===== src/rtl/program_loader_pkg.sv =====
// Shared definitions for the program loader: default geometry and FSM state encodings.
package program_loader_pkg;

   localparam int PL_ADDR_W = 4;
   localparam int PL_DATA_W = 4;
   localparam int PL_DEPTH  = 16;

   typedef enum logic [1:0] {
      ST_IDLE  = 2'd0,
      ST_CLEAR = 2'd1,
      ST_LOAD  = 2'd2,
      ST_DONE  = 2'd3
   } state_e;

endpackage


===== src/rtl/program_loader_edge_detect_rise.sv =====
// Registers a level input once and reports a one-cycle pulse on its rising edge.
module edge_detect_rise (
   input  logic clk,
   input  logic reset,
   input  logic sig_in,
   output logic pulse
);

   logic cur_q, cur_d;
   logic prev_q, prev_d;

   always_comb begin
      cur_d  = sig_in;
      prev_d = cur_q;
   end

   always_ff @(posedge clk) begin
      if (reset) begin
         cur_q  <= 1'b0;
         prev_q <= 1'b0;
      end else begin
         cur_q  <= cur_d;
         prev_q <= prev_d;
      end
   end

   assign pulse = cur_q & ~prev_q;

endmodule


===== src/rtl/program_loader.sv =====
// Program memory writer: clears the RAM, accepts keyed-in words, then releases the CPU.
module program_loader
   import program_loader_pkg::*;
#(
   parameter int ADDR_W = PL_ADDR_W,
   parameter int DATA_W = PL_DATA_W,
   parameter int DEPTH  = PL_DEPTH
) (
   input  logic              clk,
   input  logic              reset,
   input  logic              start,
   input  logic              wr_btn,
   input  logic              finish,
   input  logic [DATA_W-1:0] data_in,
   output logic              mem_we,
   output logic [ADDR_W-1:0] mem_addr,
   output logic [DATA_W-1:0] mem_wdata,
   output logic              cpu_hold,
   output logic [ADDR_W:0]   word_count,
   output logic              full
);

   localparam logic [ADDR_W:0]   DEPTH_C   = (ADDR_W+1)'(DEPTH);
   localparam logic [ADDR_W-1:0] LAST_ADDR = ADDR_W'(DEPTH - 1);

   logic start_p, wr_p, fin_p;

   edge_detect_rise u_start_edge  (.clk(clk), .reset(reset), .sig_in(start),  .pulse(start_p));
   edge_detect_rise u_wr_edge     (.clk(clk), .reset(reset), .sig_in(wr_btn), .pulse(wr_p));
   edge_detect_rise u_finish_edge (.clk(clk), .reset(reset), .sig_in(finish), .pulse(fin_p));

   state_e              state_q, state_d;
   logic [ADDR_W-1:0]   addr_q, addr_d;
   logic [ADDR_W:0]     count_q, count_d;
   logic                mem_we_q, mem_we_d;
   logic [ADDR_W-1:0]   mem_addr_q, mem_addr_d;
   logic [DATA_W-1:0]   mem_wdata_q, mem_wdata_d;
   logic                cpu_hold_q, cpu_hold_d;
   logic                full_q, full_d;

   // Next-state, counter and write-port logic; all outputs are registered from here.
   always_comb begin
      state_d     = state_q;
      addr_d      = addr_q;
      count_d     = count_q;
      mem_we_d    = 1'b0;
      mem_addr_d  = mem_addr_q;
      mem_wdata_d = mem_wdata_q;
      cpu_hold_d  = cpu_hold_q;
      case (state_q)
         ST_IDLE, ST_DONE: begin
            cpu_hold_d = 1'b0;
            if (start_p) begin
               state_d    = ST_CLEAR;
               addr_d     = {ADDR_W{1'b0}};
               count_d    = {(ADDR_W+1){1'b0}};
               cpu_hold_d = 1'b1;
            end else begin
               state_d = state_q;
            end
         end
         ST_CLEAR: begin
            cpu_hold_d  = 1'b1;
            mem_we_d    = 1'b1;
            mem_addr_d  = addr_q;
            mem_wdata_d = {DATA_W{1'b0}};
            if (addr_q == LAST_ADDR) begin
               state_d = ST_LOAD;
               addr_d  = {ADDR_W{1'b0}};
            end else begin
               addr_d = addr_q + {{(ADDR_W-1){1'b0}}, 1'b1};
            end
         end
         ST_LOAD: begin
            cpu_hold_d = 1'b1;
            if (wr_p && (count_q < DEPTH_C)) begin
               mem_we_d    = 1'b1;
               mem_addr_d  = addr_q;
               mem_wdata_d = data_in;
               count_d     = count_q + {{ADDR_W{1'b0}}, 1'b1};
               if (addr_q != LAST_ADDR) begin
                  addr_d = addr_q + {{(ADDR_W-1){1'b0}}, 1'b1};
               end else begin
                  addr_d = addr_q;
               end
            end else begin
               mem_we_d = 1'b0;
            end
            // A same-cycle finish still lets the pending word land before leaving.
            if ((count_d == DEPTH_C) || fin_p) begin
               state_d    = ST_DONE;
               cpu_hold_d = 1'b0;
            end else begin
               state_d = ST_LOAD;
            end
         end
         default: begin
            state_d    = ST_IDLE;
            cpu_hold_d = 1'b0;
         end
      endcase
      full_d = (count_d == DEPTH_C);
   end

   // State and output registers with synchronous reset.
   always_ff @(posedge clk) begin
      if (reset) begin
         state_q     <= ST_IDLE;
         addr_q      <= {ADDR_W{1'b0}};
         count_q     <= {(ADDR_W+1){1'b0}};
         mem_we_q    <= 1'b0;
         mem_addr_q  <= {ADDR_W{1'b0}};
         mem_wdata_q <= {DATA_W{1'b0}};
         cpu_hold_q  <= 1'b0;
         full_q      <= 1'b0;
      end else begin
         state_q     <= state_d;
         addr_q      <= addr_d;
         count_q     <= count_d;
         mem_we_q    <= mem_we_d;
         mem_addr_q  <= mem_addr_d;
         mem_wdata_q <= mem_wdata_d;
         cpu_hold_q  <= cpu_hold_d;
         full_q      <= full_d;
      end
   end

   assign mem_we     = mem_we_q;
   assign mem_addr   = mem_addr_q;
   assign mem_wdata  = mem_wdata_q;
   assign cpu_hold   = cpu_hold_q;
   assign word_count = count_q;
   assign full       = full_q;

endmodule

===== config.mk =====
export PLATFORM = asap7
export DESIGN_NAME = program_loader
export DESIGN_NICKNAME = d
export VERILOG_FILES = /design/src/rtl/program_loader_pkg.sv /design/src/rtl/program_loader_edge_detect_rise.sv /design/src/rtl/program_loader.sv
export SDC_FILE = /design/constraint.sdc
export NUM_CORES = 1
export LEC_CHECK = 0
export BUFFER_PORTS_ARGS = -buffer_cell BUFx3_ASAP7_75t_R
export CAP_MARGIN = 40
export CORE_UTILIZATION = 55
export CORNER = TC
export CTS_CLUSTER_SIZE = 40
export DETAILED_ROUTE_END_ITERATION = 12
export GPL_TIMING_DRIVEN = 0
export PLACE_DENSITY = 0.8
export SYNTH_ARGS = -nofsm -noshare
export SYNTH_HDL_FRONTEND = slang
export SYNTH_SLANG_ARGS = --single-unit
export TNS_END_PERCENT = 10

===== constraint.sdc =====
# times in ps, capacitances in fF
create_clock -name clk -period 260 [get_ports clk]
set_clock_uncertainty 5 [all_clocks]
set_input_delay 52 -clock clk [delete_from_list [all_inputs] [get_ports clk]]
set_output_delay 52 -clock clk [all_outputs]
set_load 1 [all_outputs]

==> results of run 1 <==
[registers in the layout (all words and copies together), names as in the netlist, 2 cells and up]
| register | count |
|---|---|
| word_count | 5 |
| state_q | 2 |
| mem_wdata | 4 |
| mem_addr | 4 |
| addr_q | 4 |
[timing repair]
| item | in CTS | in global routing |
|---|---|---|
| hold endpoints to repair | 0 | 1 |
| endpoints found under the setup margin | 0 | 6 |
| setup buffers | 0 | 2 |
| resized for setup | 0 | 0 |
| hold buffers | 0 | 1 |
[cells in the final DEF, fill, tap and decap left out]
| cell type | count |
|---|---|
| NAND2x1 | 6 |
| AND4x1 | 1 |
| AO32x1 | 5 |
| BUFx4f | 1 |
| OR3x1 | 7 |
| AOI21x1 | 2 |
| OAI21x1 | 3 |
| BUFx3 | 25 |
| OA21x2 | 10 |
| AND2x2 | 12 |
| OA22x2 | 1 |
| NAND2x2 | 1 |
| INVx3 | 1 |
| AOI211x1 | 1 |
| OA211x2 | 7 |
| AO21x1 | 6 |
| AND5x2 | 1 |
| OR2x2 | 2 |
| AND5x1 | 1 |
| AO221x1 | 1 |
| INVx1 | 25 |
| INVx2 | 1 |
| OR4x1 | 3 |
| BUFx2 | 6 |
| XNOR2x1 | 2 |
| DFFHQNx1 | 28 |
| AND3x1 | 5 |
| NOR2x1 | 10 |
[layout make-up]
cell class | count | area [sq um]
Sequential cell | 28 | 8.16
Tap cell | 42 | 1.22
Clock buffer | 3 | 0.219
Fill cell | 183 | 10.4
Buffer | 3 | 0.262
Timing Repair Buffer | 26 | 2.26
Multi-Input combinational cell | 87 | 8.98
Clock inverter | 1 | 0.0729
Inverter | 26 | 1.15
[metal layers]
metal	vias up	share of wire, %	wire (microns)	track usage [%]
M1	541	-	-	-
M2	713	36	118	14.2
M3	75	50	162	14.6
M4	19	8.3	27	2.43
M5	0	4.9	16	2.38
M6	0	0	0	0
M7	-	0	0	0
[where the power goes]
part	switching (uW)	internal [uW]	total (uW)
clock	37.9	13.7	51.7
sequential	3.11	132	135
combinational	16.1	16.3	32.4
[path summary, 6_finish.rpt]
path / from / end / slack, ps
max reg2reg: word_count[1]$_SDFF_PP0_ / full$_SDFF_PP0_ / 7
min reg2reg: u_finish_edge.cur_q$_SDFF_PP0_ / u_finish_edge.prev_q$_SDFF_PP0_ / 48
max: word_count[1]$_SDFF_PP0_ / full$_SDFF_PP0_ / 7
min: finish / u_finish_edge.cur_q$_SDFF_PP0_ / 3
[through the flow]
step,instances,instance area [sq um],setup WS (ps),util [%]
finish,216,22.3,7.33,68.2
floorplan,144,18.6,19.3,-
global placement,209,21.8,12.9,66.5
CTS,213,22.1,4.67,67.4
global route,216,22.3,2.29,68.2
detailed placement,209,21.8,9.28,66.5
[logic make-up after synthesis]
group	synth area share [%]
AO/OA/AOI/OAI	21.5
XOR/XNOR	1.89
buffers and inverters	7.62
flip-flops	44.0
AND/OR/NAND/NOR	25.0
==> qor.csv, run 1 <==
stage,metric,value,unit
placed_design,RD Place Congestion,0.491,
timing,worst hold margin,3.26,ps
route,drt wl/cell,1.50,microns
global_route,total track usage,6.87,%
final_layout,share of layout cells above drive strength 1,39.1,%
clock_network,Clock transition at path regs,48,ps
synthesis,Cells after Synth,144,
floorplan,chip height,7.81,microns
timing,Max Fclk,3.96,GHz
placed_design,Post-DP HPWL,249,microns
final_layout,synth-to-layout area growth,20.3,%
clock_network,clock sink count,28,
floorplan,die area,61.0,sq um
setup_path,crit path launch type,flip-flop,
setup_path,Worst Path Arrival,289,ps
route,Routed Wire Length,324,microns
floorplan,FP Rows,21,
power,Tot Pwr,219,uW
setup_path,WP buf/inv,0,
clock_network,Inserted Clock Buffers,3,
power,Pwr per Cell Area,9810,nW/um^2
job,maxcap violations,0,
setup_path,CP peak stage delay,72,ps
setup_path,Crit. End Element,flip-flop,
synthesis,Synth cell types,26,
route,TritonRoute pass-1 iters,2,
power,VDD IR max,5360,uV
synthesis,"count leader, synth",DFFHQNx1,
floorplan,I/O pin count,25,
timing,Final period util,97.2,%
setup_path,Most Frequent Cell on Critical Path,OR3x1,
clock_network,CTS tree,done,
route,vias per cell,6.24,
setup_path,CP Depth,5,
synthesis,top post-synthesis cells by area,"DFFHQNx1 (44%), INVx1 (5.9%), AND2x2 (5.7%)",
synthesis,register area share after synthesis,44.0,%
route,Via Count,1348,
global_route,GRT overflow,0,
timing,RSZ-0062 raised after global routing,no,
synthesis,top-area cell type share of the netlist area,44.0,%
synthesis,Post-synth ARST share,0,%
clock_network,Longest Clk Path Bufs,2,
floorplan,core area,32.8,sq um
setup_path,Setup Crit Path Kind,reg -> reg,
route,Detail Route Antenna Nets,0,
timing,final number of hold-violating endpoints,0,
clock_network,Worst-Skew Late Latency,52,ps
setup_path,Crit Path Max Fanout,4,
synthesis,largest area contributor in the netlist,DFFHQNx1,
setup_path,CP top delay family,simple AND/OR/NAND/NOR gates,
global_route,first-pass GRT wire length,529,microns
clock_network,clk root buf,BUFx2,
synthesis,Avg Inst Size Synth,0.129,sq um
synthesis,post-synthesis register bit count,28,
synthesis,Commonest cells post-synth,"DFFHQNx1 (28), INVx1 (25), AND2x2 (12)",
floorplan,die width,7.81,microns
final_layout,Antenna Cells,0,
timing,worst-margin pin slew,63.6,ps
power,Static Leak,0.0210,uW
setup_path,crit path cell chain,"OR3x1, OR3x1, OR4x1, NAND2x2, OA211x2",
timing,Max Slew Vio Count,0,
worst_hold_path,hold depth,2,
timing,fin crit period,253,ps
worst_hold_path,worst hold path class,in -> reg,
synthesis,Mapped Nets,153,
timing,Slew HR,80.1,%
route,DR DRC count,0,
synthesis,Synth Cell Area,18.6,sq um
floorplan,initial core utilization,56.7,%
run_status,status,"complete, no violations",
global_route,largest net degree at the start of global routing,17,
final_layout,Final Net Count,184,
setup_path,Reg2Reg Depth,5,
setup_path,Worst EP required,296,ps
route,initial DRC count,42,
global_route,vias in the first global route,1305,
timing,setup violators final,0,
synthesis,ys flop type,DFFHQNx1,
timing,Final TNS setup,0,ps
setup_path,Slowest cell on crit path,DFFHQNx1,
synthesis,yosys warns,1,
clock_network,htree depth,1,
placed_design,Port Buffers,23,
(Power assumes the default switching activity.)
==> run 2, diff against run 1 <==
--- a/config.mk
+++ b/config.mk
@@ -5,13 +5,15 @@
 export SDC_FILE = /design/constraint.sdc
 export NUM_CORES = 1
 export LEC_CHECK = 0
+export ABC_AREA = 1
 export BUFFER_PORTS_ARGS = -buffer_cell BUFx3_ASAP7_75t_R
 export CAP_MARGIN = 40
-export CORE_UTILIZATION = 55
+export CORE_UTILIZATION = 56
 export CORNER = TC
 export CTS_CLUSTER_SIZE = 40
 export DETAILED_ROUTE_END_ITERATION = 12
 export GPL_TIMING_DRIVEN = 0
+export MAX_ROUTING_LAYER = M5
 export PLACE_DENSITY = 0.8
 export SYNTH_ARGS = -nofsm -noshare
 export SYNTH_HDL_FRONTEND = slang
==> run 2 against run 1 <==
Against the previous run: area after synthesis grew 4.6%; register-to-register slack lost 6 ps; die area grew 2.0%; design area grew 5.2%; synthesized cell count grew 6.3%; final cell count grew 5.1%; clock power grew 8.3%; maximum frequency shrank 2.3%; sequential share of layout area shrank 1.8 points; routed wire length shrank 12%; combinational power grew 6.5%.
==> qor.csv, run 2 <==
stage,metric,value,unit
placed_design,Placed Area,22.7,sq um
floorplan,chip height,7.89,microns
clock_network,clock sink count,28,
placed_design,RD Place Congestion,0.540,
setup_path,Worst EP required,300,ps
global_route,GRT overflow,0,
global_route,total track usage,7.89,%
timing,Slew HR,84.1,%
timing,Max Fclk,3.87,GHz
clock_network,CTS tree,done,
power,Pwr per Cell Area,9610,nW/um^2
floorplan,FP Rows,21,
timing,setup violators final,0,
route,DR DRC count,0,
route,M4 WL,17,microns
final_layout,Antenna Cells,0,
setup_path,Slowest cell on crit path,DFFHQNx1,
timing,worst-margin pin slew,50.8,ps
route,M2 Wirelength,118,microns
synthesis,register area share after synthesis,42.1,%
floorplan,die area,62.2,sq um
final_layout,fillers,175,
setup_path,reg-to-reg startpoint,word_count[4]$_SDFF_PP0_,
floorplan,die width,7.89,microns
setup_path,Reg-to-Reg End,cpu_hold$_SDFF_PP0_,
clock_network,Worst-Skew Late Latency,51,ps
power,Static Leak,0.0222,uW
final_layout,max reg flops,5,
floorplan,initial core utilization,58.7,%
synthesis,top post-synthesis cells by area,"DFFHQNx1 (42%), NOR2x1 (9.5%), INVx1 (6.8%)",
clock_network,hold-fix buffers at CTS,0,
setup_path,CP peak stage delay,61,ps
synthesis,Post-synth ARST share,0,%
worst_hold_path,worst hold path class,in -> reg,
clock_network,Clock transition at path regs,46,ps
clock_network,Longest Clk Path Bufs,2,
setup_path,Crit Path Max Fanout,5,
setup_path,r2r setup slk,1,ps
placed_design,Inst Count DP,219,
synthesis,Mapped Nets,162,
synthesis,largest area contributor in the netlist,DFFHQNx1,
placed_design,Port Buffers,24,
route,initial DRC count,0,
route,TritonRoute pass-1 iters,1,
clock_network,htree depth,1,
job,maxcap violations,0,
synthesis,top-area cell type share of the netlist area,42.1,%
final_layout,most frequent cells in the layout,"INVx1 (29), BUFx3 (29), DFFHQNx1 (28)",
final_layout,share of layout cells above drive strength 1,37.8,%
route,drt wl/cell,1.25,microns
setup_path,crit path cell chain,"BUFx6f, NAND2x1, NOR2x1, NAND3x1, NOR2x1, OAI21x1, NOR3x1, OAI21x1, AND2x2",
synthesis,ys flop type,DFFHQNx1,
worst_hold_path,hold path startpoint,wr_btn,
setup_path,CP Launch Point,word_count[4]$_SDFF_PP0_,
synthesis,post-synthesis register bit count,28,
worst_hold_path,hold depth,2,
timing,final number of hold-violating endpoints,0,
route,DR WL M3,135,microns
route,vias per cell,5.62,
timing,Final period util,99.5,%
route,Via Count,1276,
clock_network,Inserted Clock Buffers,3,
final_layout,final core occ,71.0,%
synthesis,yosys warns,1,
route,Detail Route Antenna Nets,0,
run_status,status,"complete, no violations",
final_layout,fin area,23.5,sq um
final_layout,synth-to-layout area growth,21.0,%
synthesis,Avg Inst Size Synth,0.127,sq um
synthesis,Synth cell types,25,
timing,RSZ-0062 raised after global routing,yes,
setup_path,Reg2Reg Depth,9,
synthesis,Cells after Synth,153,
synthesis,"count leader, synth",INVx1,
setup_path,Worst Path Arrival,299,ps
synthesis,Synth Cell Area,19.4,sq um
synthesis,Commonest cells post-synth,"INVx1 (30), DFFHQNx1 (28), NOR2x1 (21)",
global_route,largest net degree at the start of global routing,16,
clock_network,clk root buf,BUFx2,
floorplan,core area,33.1,sq um
floorplan,I/O pin count,25,
setup_path,crit path launch type,flip-flop,
timing,Max Slew Vio Count,0,
global_route,first-pass GRT wire length,470,microns
route,Routed Wire Length,284,microns
setup_path,Crit. End Element,flip-flop,
global_route,vias in the first global route,1173,
placed_design,Post-DP HPWL,227,microns
power,VDD IR max,6960,uV
timing,fin crit period,259,ps
worst_hold_path,worst hold path endpoint,u_wr_edge.cur_q$_SDFF_PP0_,
final_layout,Final Net Count,195,
final_layout,post-route insts no fill,227,
setup_path,Setup Crit Path Kind,reg -> reg,
## run 2: cell types whose count changed in the layout (fill, tap and decap cells not counted), moves of 4 or more
cell and change:
AO22x1 +4, AO32x1 -5, BUFx3 +4, INVx1 +4
NOR2x1 +9, NOR2x2 +5, OA211x2 -6, OR3x1 -7
## run 2: kinds of logic after synthesis
| group | synth area share [%] |
|---|---|
| buf+inv | 9.69 |
| compound gates | 21.0 |
| flops | 42.1 |
| xor+xnor | 0.826 |
| simple gates | 26.4 |
## run 2: cell type report
cell class	instances	area, sq um	share of cell area (%)
Sequential cell	28	8.16	34.8
Multi-Input combinational cell	89	9.48	40.3
Buffer	3	0.292	1.24
Tap cell	42	1.22	5.21
Timing Repair Buffer	29	2.54	10.8
Inverter	32	1.46	6.21
Clock buffer	4	0.335	1.43
## run 2: repair_timing
| item | CTS | global route |
|---|---|---|
| setup buffers | 0 | 5 |
| pin swaps | 0 | 5 |
| hold endpoints to repair | 0 | 0 |
| setup endpoints to repair | 6 | 10 |
| resized for setup | 2 | 1 |
## run 2: power breakdown
group          switching, uW  internal, uW
sequential              3.26           132
clock                   37.0          19.0
combinational           18.2          16.3
total                   58.4           167
## run 2: worst max path at each step
stage / depth (start not counted) / to
2_1_floorplan: 8 / addr_q[2]$_SDFFE_PP0P_
3_3_place_gp: 8 / addr_q[2]$_SDFFE_PP0P_
3_5_place_dp: 8 / addr_q[2]$_SDFFE_PP0P_
4_1_cts: 6 / addr_q[0]$_SDFFE_PP0P_
5_1_grt: 9 / cpu_hold$_SDFF_PP0_
6_report: 9 / cpu_hold$_SDFF_PP0_
## run 2: metal layers
| layer | GRT usage, % | share of wire, % | vias to the layer above |
|---|---|---|---|
| M4 | 1.88 | 6.0 | 18 |
| M6 | - | 0 | 0 |
| M2 | 12.7 | 42 | 668 |
| M3 | 12.1 | 48 | 53 |
| M1 | - | - | 537 |
| M7 | - | 0 | - |
| M5 | 2.88 | 4.9 | 0 |
## run 2: stage by stage
step / power (uW) / hold slack, ps / setup WS, ps / TNS (ps)
floorplan: 165 / 50.4 / 6.25 / 0
global placement: 173 / 51.6 / -5.73 / -5.73
detailed placement: 173 / 51.8 / -10.8 / -13.7
CTS: 225 / 4.12 / -4.11 / -6.61
global route: 232 / 1.14 / -6.18 / -13.3
finish: 226 / 5.66 / 1.36 / 0
## run 2: critical path: cells and delay by family (launching register included)
| family | cells | cell delay [ps] |
|---|---|---|
| AO/OA/AOI/OAI | 2 | 36 |
| flip-flops | 1 | 61 |
| buffers and inverters | 1 | 24 |
| AND/OR/NAND/NOR | 6 | 124 |
